`src/rtl/seg_display_monitor.sv`:
```
// seg_display_monitor
// Passive observer for the microwave display interface. Decodes the three
// seven-segment digit buses back to BCD and total seconds, tracks the
// cooking phases from mag_on, and checks that the countdown steps down by
// exactly one second roughly every TICK_CYCLES clocks.
// Build option: define ERR_CNT_EN to build the saturating err_count event
// counter. Without it, err_count is tied to zero.
`timescale 1ns/1ps
module seg_display_monitor #(
    parameter int TICK_CYCLES = 100,
    parameter int TICK_TOL    = 2,
    parameter int CNT_W       = 8
) (
    input  logic       clock,
    input  logic       reset,
    input  logic [6:0] smin,
    input  logic [6:0] ssec_tens,
    input  logic [6:0] ssec_ones,
    input  logic       mag_on,
    output logic [3:0] min_bcd,
    output logic [3:0] sec_tens_bcd,
    output logic [3:0] sec_ones_bcd,
    output logic [9:0] total_sec,
    output logic       digits_valid,
    output logic       tick,
    output logic       done,
    output logic       seg_err,
    output logic       step_err,
    output logic       rate_err,
    output logic [7:0] err_count
);

    localparam logic [CNT_W-1:0] TICK_LO = CNT_W'(TICK_CYCLES - TICK_TOL);
    localparam logic [CNT_W-1:0] TICK_HI = CNT_W'(TICK_CYCLES + TICK_TOL);

    typedef enum logic [1:0] {
        ST_IDLE,
        ST_COOK,
        ST_PAUSE,
        ST_DONE
    } state_t;

    // Segment order is {a,b,c,d,e,f,g}; result is {legal, bcd}.
    function automatic logic [4:0] seg_decode(input logic [6:0] seg);
        case (seg)
            7'h7E:   seg_decode = {1'b1, 4'd0};
            7'h30:   seg_decode = {1'b1, 4'd1};
            7'h6D:   seg_decode = {1'b1, 4'd2};
            7'h79:   seg_decode = {1'b1, 4'd3};
            7'h33:   seg_decode = {1'b1, 4'd4};
            7'h5B:   seg_decode = {1'b1, 4'd5};
            7'h5F:   seg_decode = {1'b1, 4'd6};
            7'h70:   seg_decode = {1'b1, 4'd7};
            7'h7F:   seg_decode = {1'b1, 4'd8};
            7'h7B:   seg_decode = {1'b1, 4'd9};
            default: seg_decode = 5'd0;
        endcase
    endfunction

    // Stage 1 registers
    logic [6:0] r_smin;
    logic [6:0] r_stens;
    logic [6:0] r_sones;
    logic       r_mag;
    logic       r_s1_vld;

    // Stage 2 / output registers; r_total doubles as prev_total
    logic [3:0] r_min;
    logic [3:0] r_tens;
    logic [3:0] r_ones;
    logic [9:0] r_total;
    logic       r_dvalid;
    logic       r_tick;
    logic       r_done;
    logic       r_seg_err;
    logic       r_step_err;
    logic       r_rate_err;

    // Phase tracking
    state_t           r_state;
    state_t           w_state_nxt;
    logic [CNT_W-1:0] r_cnt;
    logic             r_first;
    logic             r_sat_seen;

    // Decode of the stage-1 digits
    logic [4:0]       w_min_dec;
    logic [4:0]       w_tens_dec;
    logic [4:0]       w_ones_dec;
    logic             w_valid;
    logic             w_seg_bad;
    logic [9:0]       w_total;
    logic             w_changed;
    logic             w_is_dec;
    logic             w_eff_zero;
    logic [CNT_W-1:0] w_interval;

    // FSM decisions
    logic w_tick;
    logic w_done;
    logic w_step_bad;
    logic w_rate_bad;
    logic w_enter_cook;
    logic w_sat_hit;

    // Capture raw inputs; r_s1_vld keeps the reset-zero stage from being
    // mistaken for an illegal segment pattern.
    always_ff @(posedge clock) begin
        // NOTE: sequential state uses non-blocking assignments so every
        // register samples pre-edge values regardless of statement order.
        if (reset) begin
            r_smin   <= '0;
            r_stens  <= '0;
            r_sones  <= '0;
            r_mag    <= 1'b0;
            r_s1_vld <= 1'b0;
        end else begin
            r_smin   <= smin;
            r_stens  <= ssec_tens;
            r_sones  <= ssec_ones;
            r_mag    <= mag_on;
            r_s1_vld <= 1'b1;
        end
    end

    assign w_min_dec  = seg_decode(r_smin);
    assign w_tens_dec = seg_decode(r_stens);
    assign w_ones_dec = seg_decode(r_sones);

    assign w_valid   = r_s1_vld && w_min_dec[4] && w_ones_dec[4]
                       && w_tens_dec[4] && (w_tens_dec[3:0] <= 4'd5);
    assign w_seg_bad = r_s1_vld && !w_valid;

    assign w_total = ({6'd0, w_min_dec[3:0]}  * 10'd60)
                   + ({6'd0, w_tens_dec[3:0]} * 10'd10)
                   +  {6'd0, w_ones_dec[3:0]};

    // prev_total - 1 wraps to 1023 at zero, which no legal display reaches.
    assign w_changed  = w_valid && (w_total != r_total);
    assign w_is_dec   = w_valid && (w_total == r_total - 10'd1);
    assign w_eff_zero = w_valid ? (w_total == 10'd0) : (r_total == 10'd0);
    assign w_interval = (&r_cnt) ? r_cnt : r_cnt + CNT_W'(1);

    // Next-state and per-cycle event decisions for the cooking phases
    always_comb begin
        // NOTE: every output of this block gets a default first, so no
        // path leaves a signal unassigned and no latch is inferred.
        w_state_nxt  = r_state;
        w_tick       = 1'b0;
        w_done       = 1'b0;
        w_step_bad   = 1'b0;
        w_rate_bad   = 1'b0;
        w_enter_cook = 1'b0;
        w_sat_hit    = 1'b0;
        case (r_state)
            ST_IDLE: begin
                if (r_mag) begin
                    w_state_nxt  = ST_COOK;
                    w_enter_cook = 1'b1;
                end
            end
            ST_COOK: begin
                if (w_is_dec) begin
                    w_tick = 1'b1;
                    if (!r_first && ((w_interval < TICK_LO) || (w_interval > TICK_HI)))
                        w_rate_bad = 1'b1;
                end else if (w_changed) begin
                    w_step_bad = 1'b1;
                end
                if (!w_is_dec && !r_sat_seen && (&w_interval)) begin
                    w_sat_hit  = 1'b1;
                    w_rate_bad = 1'b1;
                end
                // A tick in this same cycle has already moved the effective
                // total, so the mag_on fall sees the decremented value.
                if (!r_mag) begin
                    if (w_eff_zero) begin
                        w_state_nxt = ST_DONE;
                        w_done      = 1'b1;
                    end else begin
                        w_state_nxt = ST_PAUSE;
                    end
                end
            end
            ST_PAUSE: begin
                if (w_changed && (w_total != 10'd0))
                    w_step_bad = 1'b1;
                if (r_mag) begin
                    w_state_nxt  = ST_COOK;
                    w_enter_cook = 1'b1;
                end else if (w_changed && (w_total == 10'd0)) begin
                    w_state_nxt = ST_IDLE;
                end
            end
            ST_DONE: begin
                w_state_nxt = ST_IDLE;
            end
            default: begin
                w_state_nxt = ST_IDLE;
            end
        endcase
    end

    // State, interval counter and first-interval / saturation bookkeeping
    always_ff @(posedge clock) begin
        if (reset) begin
            r_state    <= ST_IDLE;
            r_cnt      <= '0;
            r_first    <= 1'b0;
            r_sat_seen <= 1'b0;
        end else begin
            r_state <= w_state_nxt;
            if (w_enter_cook) begin
                r_cnt      <= '0;
                r_first    <= 1'b1;
                r_sat_seen <= 1'b0;
            end else if (r_state == ST_COOK) begin
                if (w_tick) begin
                    r_cnt   <= '0;
                    r_first <= 1'b0;
                end else begin
                    r_cnt <= w_interval;
                end
                if (w_sat_hit)
                    r_sat_seen <= 1'b1;
            end
        end
    end

    // Decoded outputs (held on illegal patterns), pulses and sticky flags
    always_ff @(posedge clock) begin
        if (reset) begin
            r_min      <= '0;
            r_tens     <= '0;
            r_ones     <= '0;
            r_total    <= '0;
            r_dvalid   <= 1'b0;
            r_tick     <= 1'b0;
            r_done     <= 1'b0;
            r_seg_err  <= 1'b0;
            r_step_err <= 1'b0;
            r_rate_err <= 1'b0;
        end else begin
            r_dvalid <= w_valid;
            if (w_valid) begin
                r_min   <= w_min_dec[3:0];
                r_tens  <= w_tens_dec[3:0];
                r_ones  <= w_ones_dec[3:0];
                r_total <= w_total;
            end
            r_tick <= w_tick;
            r_done <= w_done;
            if (w_seg_bad)  r_seg_err  <= 1'b1;
            if (w_step_bad) r_step_err <= 1'b1;
            if (w_rate_bad) r_rate_err <= 1'b1;
        end
    end

`ifdef ERR_CNT_EN
    logic       w_any_err;
    logic [7:0] r_err_cnt;

    assign w_any_err = w_seg_bad || w_step_bad || w_rate_bad;

    // One increment per cycle with any error event, saturating at 255
    always_ff @(posedge clock) begin
        if (reset)
            r_err_cnt <= '0;
        else if (w_any_err && (r_err_cnt != 8'hFF))
            r_err_cnt <= r_err_cnt + 8'd1;
    end

    assign err_count = r_err_cnt;
`else
    assign err_count = 8'd0;
`endif

    assign min_bcd      = r_min;
    assign sec_tens_bcd = r_tens;
    assign sec_ones_bcd = r_ones;
    assign total_sec    = r_total;
    assign digits_valid = r_dvalid;
    assign tick         = r_tick;
    assign done         = r_done;
    assign seg_err      = r_seg_err;
    assign step_err     = r_step_err;
    assign rate_err     = r_rate_err;

endmodule

```
`config.mk`:
```
export PLATFORM = ihp-sg13g2
export DESIGN_NAME = seg_display_monitor
export DESIGN_NICKNAME = d
export VERILOG_FILES = /design/src/rtl/seg_display_monitor.sv
export SDC_FILE = /design/constraint.sdc
export NUM_CORES = 1
export LEC_CHECK = 0
export BUFFER_PORTS_ARGS = -buffer_cell sg13g2_buf_2
export CORE_MARGIN = 20
export CORE_UTILIZATION = 50
export DETAILED_ROUTE_END_ITERATION = 16
export PLACE_DENSITY = 0.76
export SLEW_MARGIN = 5
export SYNTH_ARGS = -nofsm -noshare
export SYNTH_HDL_FRONTEND = slang
export SYNTH_SLANG_ARGS = --single-unit
```
`constraint.sdc`:
```
create_clock -name clock -period 3.19 [get_ports clock]
set_clock_uncertainty 0.2 [all_clocks]
set_input_delay 0.1595 -clock clock [delete_from_list [all_inputs] [get_ports clock]]
set_output_delay 0.1595 -clock clock [all_outputs]
set_load 0.1 [all_outputs]
```
Yosys cells after proc, flatten, opt, wreduce, memory -nomap -nowiden --
Cells that the tools add are included.
Word-level totals: output and inout port bits 36, bits of input ports 24, bits in registers 63, word-level logic and storage cells 129
Operators by class: muxes and demuxes 31, equality and inequality tests 38, multipliers 2, reduce and logical (&&, ||, !) cells 31, order comparisons 3, bitwise gates (word level) 1, $add $sub $neg 4
Operator list (number):
- 7-bit == test (second input constant) | 24
- 5-bit one-hot mux with 10 select lines | 3
- 7-bit by 6-bit == test with 1-bit output (second input constant) | 6
- 10-bit logical NOT | 2
- 1-bit two-way mux | 20
- 8-bit two-way mux | 2
- 8-bit AND reduction | 2
- 1-bit logical AND | 12
- 10-bit by 4-bit adder with 10-bit output | 1
- 10-bit by 8-bit adder with 10-bit output | 1
- 10-bit == test | 1
- 10-bit inequality test | 1
- 10-bit nonzero test | 1
- 10-bit by 1-bit subtractor with 10-bit output (second input constant) | 1
- 8-bit by 1-bit adder with 8-bit output (second input constant) | 1
- 8-bit by 7-bit > comparator with 1-bit output (second input constant) | 1
- 8-bit by 7-bit less-than comparator with 1-bit output (second input constant) | 1
- 4-bit by 4-bit multiplier with 8-bit output (second input constant) | 1
- 2-bit two-way mux | 4
- 2-bit one-hot mux with 4 select lines | 1
- 4-bit by 3-bit multiplier with 7-bit output (second input constant) | 1
- 2-bit == test (second input constant) | 2
- 4-bit by 3-bit <= comparator with 1-bit output (second input constant) | 1
- 1-bit logical NOT | 4
- other kinds (12) | 16

Longest topological paths before layout --
Gate-level depths: netlist (run 1).
depth in word-level cells 13, depth in mapped cells 19, gate-level depth less buffers 14

Worst setup path before layout (run 1) --
No wires, ideal clock.
path kind flip-flop to flip-flop, start point register r_stens[3], end point register r_first, stages on the path, launching flop included 17, path buffers 3, arrival 2.358 ns, required time 2.864 ns, path slack 0.506 ns, setup time 0.126 ns, period minus slack after synthesis 2.684 ns, cells stage by stage dfrbpq_1 > buf_16 > nand3_1 > a221oi_1 > o21ai_1 > o21ai_1 > and2_1 > buf_2 > nand4_1 > a221oi_1 > xnor2_1 > xnor2_1 > and4_1 > nand4_1 > buf_4 > o21ai_1 > a21oi_1
On the way: cells in the longest elaborated chain, start to end 11, elaborated cells on any way between the ends 23, those cells by class add/sub: 2; mul: 1; order compare: 1; eq/ne: 11; mux: 3; reduce/logical: 5
Ends and longest elaborated chain:
- from (decl) | line 62 | logic [6:0] r_stens;
- from (signal assigned) | line 119 | r_stens <= ssec_tens;
- 7-bit == test or 7-bit by 6-bit == test with 1-bit output (tied branches) | line 45 | case (seg)
- 5-bit one-hot mux with 10 select lines (*) | line 45
- 4-bit by 3-bit multiplier with 7-bit output | line 135 | + ({6'd0, w_tens_dec[3:0]} * 10'd10)
- 10-bit by 8-bit adder with 10-bit output | line 135
- 10-bit by 4-bit adder with 10-bit output | line 136 | + {6'd0, w_ones_dec[3:0]};
- 10-bit == test | line 140 | assign w_is_dec = w_valid && (w_total == r_total - 10'd1);
- 1-bit logical AND (*) | line 140
- 1-bit two-way mux (*) | line 163 | if (w_is_dec) begin
- 1-bit two-way mux (*) | line 155 | case (r_state)
- 2-bit nonzero test (no line) (*)
- 2-bit AND reduction (no line) (*)
- to (signal assigned) | line 209 | r_first <= 1'b0;
- to (signal assigned) | line 215 | r_first <= 1'b1;
- to (signal assigned) | line 220 | r_first <= 1'b0;
- to (decl) | line 83 | logic r_first;
Mark *: on every way between the ends. The rest lies on a longest branch, timed or not. A chain may end at the register's enable or synchronous reset.

Final worst setup path (run 1) --
start point register r_stens[0], end point register r_cnt[6]
On the way: cells in the longest elaborated chain, start to end 10, elaborated cells on any way between the ends 22, those cells by class add/sub: 2; mul: 1; order compare: 1; eq/ne: 11; mux: 4; reduce/logical: 3
Ends and longest elaborated chain:
- 7-bit == test or 7-bit by 6-bit == test with 1-bit output (tied branches) | line 45
- 5-bit one-hot mux with 10 select lines (*) | line 45
- 4-bit by 3-bit multiplier with 7-bit output | line 135
- 10-bit by 8-bit adder with 10-bit output | line 135
- 10-bit by 4-bit adder with 10-bit output | line 136
- 10-bit == test | line 140
- 1-bit logical AND (*) | line 140
- 1-bit two-way mux (*) | line 163
- 1-bit two-way mux (*) | line 155
- 8-bit two-way mux (*) | line 218 | if (w_tick) begin
- to (signal assigned) | line 222 | r_cnt <= w_interval;
- to (decl) | line 82 | logic [CNT_W-1:0] r_cnt;
Marks and branches as above.

==> results of run 1 <==
==> routing by layer <==
metal	wire length (um)	vias up
Metal2	9722	2181
Metal3	7223	195
Metal1	-	2522
Metal4	1180	2
Metal5	12	-
==> worst min-delay path by stage <==
stage,from,endpoint
6_report,sec_tens_bcd[3],sec_tens_bcd[3]
2_1_floorplan,mag_on,r_mag
5_1_grt,sec_tens_bcd[3],sec_tens_bcd[3]
3_3_place_gp,sec_tens_bcd[3],sec_tens_bcd[3]
4_1_cts,sec_tens_bcd[3],sec_tens_bcd[3]
3_5_place_dp,sec_tens_bcd[3],sec_tens_bcd[3]
==> power breakdown <==
group | switching [mW] | internal (mW)
sequential | 0.0162 | 1.07
combinational | 0.0866 | 0.0607
clock | 0.218 | 0.378
total | 0.321 | 1.51
==> registers in the layout, summed over array words and instances, names as in the netlist, 2 cells and up <==
name	cells
r_stens	7
r_cnt	8
r_smin	7
sec_tens_bcd	4
r_sones	7
r_state	2
min_bcd	4
total_sec	9
sec_ones_bcd	4
==> cell usage after synthesis, drive strengths merged (11+ instances only) <==
cell type | instances | area [um2]
nand2 | 64 | 468.1
a22oi | 13 | 141.0
buf | 60 | 587.9
nand3 | 32 | 290.3
dfrbpq | 62 | 3037
a21oi | 45 | 413.7
inv | 16 | 87.09
or2 | 11 | 101.6
and2 | 24 | 217.7
nor2b | 38 | 348.4
nor3 | 39 | 382.8
o21ai | 41 | 372.0
xnor2 | 24 | 348.4
a221oi | 17 | 246.8
nor2 | 53 | 388.3
nand2b | 19 | 177.8
nand4 | 16 | 174.2
a21o | 12 | 152.4
==> final cells by class <==
| class | instances | share of cell area |
|---|---|---|
| Clock inverter | 2 | 0.001050 |
| Multi-Input combinational cell | 498 | 0.4785 |
| Sequential cell | 62 | 0.2929 |
| Inverter | 16 | 0.008397 |
| Timing Repair Buffer | 144 | 0.1324 |
| Clock buffer | 17 | 0.03779 |
| Tie cell | 70 | 0.04899 |
==> logic make-up (layout without fill, tap and decap cells) <==
family / after synthesis / in the layout
AOI/OAI and AO/OA: 128 / 128
muxes: 8 / 8
buffers and inverters: 76 / 179
and+or+nand+nor: 329 / 329
other: 2 / 70
DFF: 62 / 62
xor gates and xnor gates: 33 / 33
==> worst register-to-register path: cells and delay by family (launching register included) <==
family | cells | stage delay, ns
AOI/OAI and AO/OA | 6 | 0.69
xor gates and xnor gates | 2 | 0.22
buffers and inverters | 6 | 0.71
DFF | 1 | 0.24
and+or+nand+nor | 6 | 0.85
==> per-stage QoR <==
stage          hold WS, ns  instances  setup TNS [ns]
2_1_floorplan      0.04963        706               0
3_3_place_gp       0.07055        742               0
3_5_place_dp       0.07223        742         -0.3969
4_1_cts            0.08061        788               0
5_1_grt            0.08909        809         -0.5798
6_report           0.07679        809               0
==> what timing repair did <==
action | CTS | global route
hold buffers | 23 | 0
endpoints found under the hold margin | 34 | 0
resized for setup | 0 | 8
endpoints found under the setup margin | 9 | 15
pin swaps | 3 | 13
setup buffers | 4 | 21
==> results.toml, run 1 <==
[grt]
grt_util_all_layers = 0.08321
grt_max_degree = 17
metal2_usage = 0.2259
grt_pass1_wl_mm = 28.44
grt_pass1_vias = 4702
use_metal3 = 0.1177
grt-ovfl-total = 0
antenna_found_initial = 0
metal4_usage = 0.002509
grt_busiest_layer = "Metal2"

[finish]
final-seq-area_um2 = 3037
num-fill-cells = 896
diodes = 0
final_util = 0.6158
multi_input_area_um2 = 4962
drive_gt1_frac = 0.1187
area_growth_pct = 19.73
layout_common_cells = "63 x nand2_1, 62 x dfrbpq_1, 62 x tiehi, 62 x buf_2, 58 x buf_1"
final_common_cell = "nand2_1"
nets = 833
fin_area_um2 = 10370

[pwr]
total_power_mw = 1.831
p_leak_nw = 462.1
vdd_drop_max_mv = 3.121
powerDensity_nw_per_um2 = 176.5

[setup_path]
worstSetupPathType = "register to register"
crit_start = "r_stens[0]"
worstPathMaxFanout = 8
r2r-start = "r_stens[0]"
rr_endpoint = "r_cnt[6]"
endpoint = "r_cnt[6]"
cp.required_ns = 3.18
cpLargestDelayFamily = "simple AND/OR/NAND/NOR gates"
critical_path.cell_chain = "buf_1, nand3_1, buf_1, nor3_2, nor3_2, o21ai_1, a21o_1, a22oi_1, buf_1, nor3_1, a221oi_1, buf_2, xnor2_1, xnor2_1, and4_1, nand4_1, buf_4, buf_2, o21ai_1, a221oi_1"
rr_worst_depth = 20
r2r_setup_slack_ns = 0.16
worst_setup_path_end_kind = "register"
arrival_ns = 3.03
crit_slowest_cell = "dfrbpq_1"
cp-start-kind = "register"
path_buf_inv = 6
slowest_delay_ns = 0.24
critPathMostFrequentCell = "buf_1"
cp.depth = 20

[floorplanning]
start_util = 0.5143
tap_cells = 0
die_y_um = 171.6
io_pins = 60
core.rowCount = 34
design.core.area_um2 = 16840
dieArea_um2 = 29450
die_w_um = 171.6

[drt]
drtIter0Drc = 298
wl_per_cell_um = 22.42
dr.pass1.iters = 4
drt_wl_total_mm = 18.14
via_per_inst = 6.057
drtAntennaViolNets = 0
drt_drc_violations_left = 0
num_vias = 4900

[logic_synthesis]
synthMuxAreaShare = 0.01676
synth_comb_area_leader = "simple AND/OR/NAND/NOR gates"
synth-compound-area-share = 0.1531
ys_warn_count = 1
synth.avg_cell_area_um2 = 13.58
synthFlopType = "dfrbpq_1"
synth.distinct_cells = 40
synth_seq_cells = 62
synthCells = 638
ys_seq_area_frac = 0.3507
synth-xor-area-share = 0.05530
synthesis.area_um2 = 8662
yosys.area_share.simple = 0.3446

[status]
violations = "fanout limit"
status = "finished with violations"

[place]
post-dp-hpwl_mm = 14.17
portBuffers = 51
globalplace.congestion = 0.5112
postPlaceCellArea_um2 = 9360
place_ws_ns = -0.06564

[cts]
clkTransAtPathRegs_ns = 0.03
cts_sinks = 62
cts_tree = "done"
clk_path_buf_depth = 2
cts_made_buffers = 17
h-tree-depth = 4
root_buffer = "buf_4"
clock_latency_ns = 0.33

[sta]
slew_headroom = 0.8615
hold_violations = 0
period_needed_ns = 3.033
drv_fanout = 1
fin_ws_ns = 0.1571
finalCritPeriodShare = 0.9508
worstMarginPinSlew_ns = 0.3474
fmax_mhz = 329.7
setup_violations = 0
drv_slew = 0

[min_path]
hold_path_class = "register to register"
holdPathStages = 1

[run]
cap_violations = 0
No activity file was read; power rests on OpenSTA's default activity.
==> run 2: changes to the inputs <==
Settings changed: CORE_ASPECT_RATIO from default to 0.9.
==> results.toml, run 2 (same netlist as run 1, synthesis figures left out) <==
[status]
status = "finished with violations"
violations = "fanout limit"

[pwr]
p_leak_nw = 449.4
p_int_mw = 1.510
vdd_drop_max_mv = 1.708
powerDensity_nw_per_um2 = 178.2
clock_power_share = 0.329
p_sw_mw = 0.3281
p_sw_frac = 0.1785
power_frac_seq = 0.591
pwr-share-comb = 0.079

[grt]
grt_pass1_wl_mm = 28.52
grt_pass1_vias = 4689
antenna_found_initial = 0
grt_util_all_layers = 0.08368
grt-ovfl-total = 0
grt_max_degree = 17

[finish]
layout_common_cells = "63 x nand2_1, 62 x dfrbpq_1, 62 x tiehi"
diodes = 0
largest_reg_flops = 9
area_growth_pct = 19.10
finalNonFillerCells = 805
final_common_cell = "nand2_1"
drive_gt1_frac = 0.1093
multi_input_area_um2 = 4946
final-seq-area_um2 = 3037
num-fill-cells = 916
nets = 829

[cts]
cts_tree = "done"
h-tree-depth = 4
clkTransAtPathRegs_ns = 0.03
root_buffer = "buf_4"
cts_made_buffers = 17
clock_latency_ns = 0.33
cts_sinks = 62
clk_path_buf_depth = 2

[sta]
worstMarginPinSlew_ns = 0.3409
fin_ws_ns = 0.1096
drv_fanout = 1
setup_violations = 0
hold_violations = 0
finalCritPeriodShare = 0.9656
period_needed_ns = 3.080
hold-worst-slack_ns = 0.08967
grt_setup_unrepaired = "true"
drv_slew = 0
slew_headroom = 0.8640
fmax_mhz = 324.6

[min_path]
hold_path_class = "register to register"
hp-start = "seg_err"

[setup_path]
critical_path.cell_chain = "buf_1, nor4_2, nand3_1, o21ai_1, o21ai_1, xnor2_1, a221oi_1, buf_1, a21o_1, a221oi_1, xnor2_1, xnor2_1, and4_1, nand4_1, buf_4, buf_2, a21oi_1, nor3_1"
worstPathMaxFanout = 7
slowest_delay_ns = 0.22
cp.required_ns = 3.20
arrival_ns = 3.09
worstSetupPathType = "register to register"
worst_setup_path_end_kind = "register"
cp-start-kind = "register"
path_buf_inv = 4
r2r-start = "r_stens[0]"
crit_slowest_cell = "a221oi_1"
critPathMostFrequentCell = "xnor2_1"
r2r_setup_slack_ns = 0.11
cpLargestDelayFamily = "compound AO/OA/AOI/OAI gates"
crit_start = "r_stens[0]"

[floorplanning]
die_y_um = 164.9
tap_cells = 0
dieArea_um2 = 29470
core.rowCount = 32
die_w_um = 178.7
start_util = 0.5180
io_pins = 60
design.core.area_um2 = 16720

[place]
post-place-cells = 742
post-dp-hpwl_mm = 13.83
globalplace.congestion = 0.5211
portBuffers = 51
place_ws_ns = 0.1378

[drt]
drt_drc_violations_left = 0
wl_metal3_mm = 7.822
wl_metal4_um = 784
via_per_inst = 6.083
highest_layer = "Metal5"
wl_metal2_mm = 9.457
drtAntennaViolNets = 0
drtIter0Drc = 409
drt_wl_total_mm = 18.09
wl_per_cell_um = 22.47
num_vias = 4897
dr.pass1.iters = 6

[run]
cap_violations = 0
==> run 2: timing repair <==
action,in CTS,in global routing
setup buffers,0,21
hold buffers,23,0
endpoints found under the hold margin,31,0
endpoints found under the setup margin,0,11
resized for setup,0,5
==> run 2: cell type report <==
class                      instances  share of cell area
tie                               70             0.04924
timing repair buffer             140              0.1294
clock buffer                      17             0.03799
clock inverter                     2            0.001055
inverter                          16            0.008442
sequential                        62              0.2944
multi-input combinational        498              0.4794
==> run 2: per-stage QoR <==
| stage | TNS [ns] | area [um2] | util | power (mW) |
|---|---|---|---|---|
| detailed placement | 0 | 9366 | 0.5601 | 1.219 |
| floorplan | 0 | 9155 | - | 1.200 |
| global route | -0.1599 | 10320 | 0.6170 | 1.905 |
| global placement | 0 | 9366 | 0.5601 | 1.216 |
| finish | 0 | 10320 | 0.6170 | 1.838 |
| CTS | 0 | 10140 | 0.6067 | 1.849 |
==> run 2: layer usage <==
metal | vias to the layer above | track usage
Metal1 | 2524 | -
Metal2 | 2213 | 0.2149
Metal3 | 158 | 0.1293
Metal4 | 2 | 0.0007821
Metal5 | - | 0
==> run 2: worst paths after layout <==
path / endpoint / cells past startpoint
max: r_cnt[1] / 18
min reg2reg: seg_err / 2
max reg2reg: r_cnt[1] / 18
min: seg_err / 2
==> run 2: tightest hold or removal path: cells and delay by family (launching register included) <==
kind,cells,cell delay (ns)
AOI/OAI and AO/OA,1,0.05
DFF,1,0.18
and+or+nand+nor,1,0.03
==> run 2: power by group through the flow <==
stage | clock network, mW | logic (mW) | registers, mW
2_1_floorplan | 0 | 0.110 | 1.09
3_3_place_gp | 0 | 0.120 | 1.10
3_5_place_dp | 0 | 0.123 | 1.10
4_1_cts | 0.622 | 0.141 | 1.09
5_1_grt | 0.657 | 0.159 | 1.09
6_report | 0.605 | 0.146 | 1.09
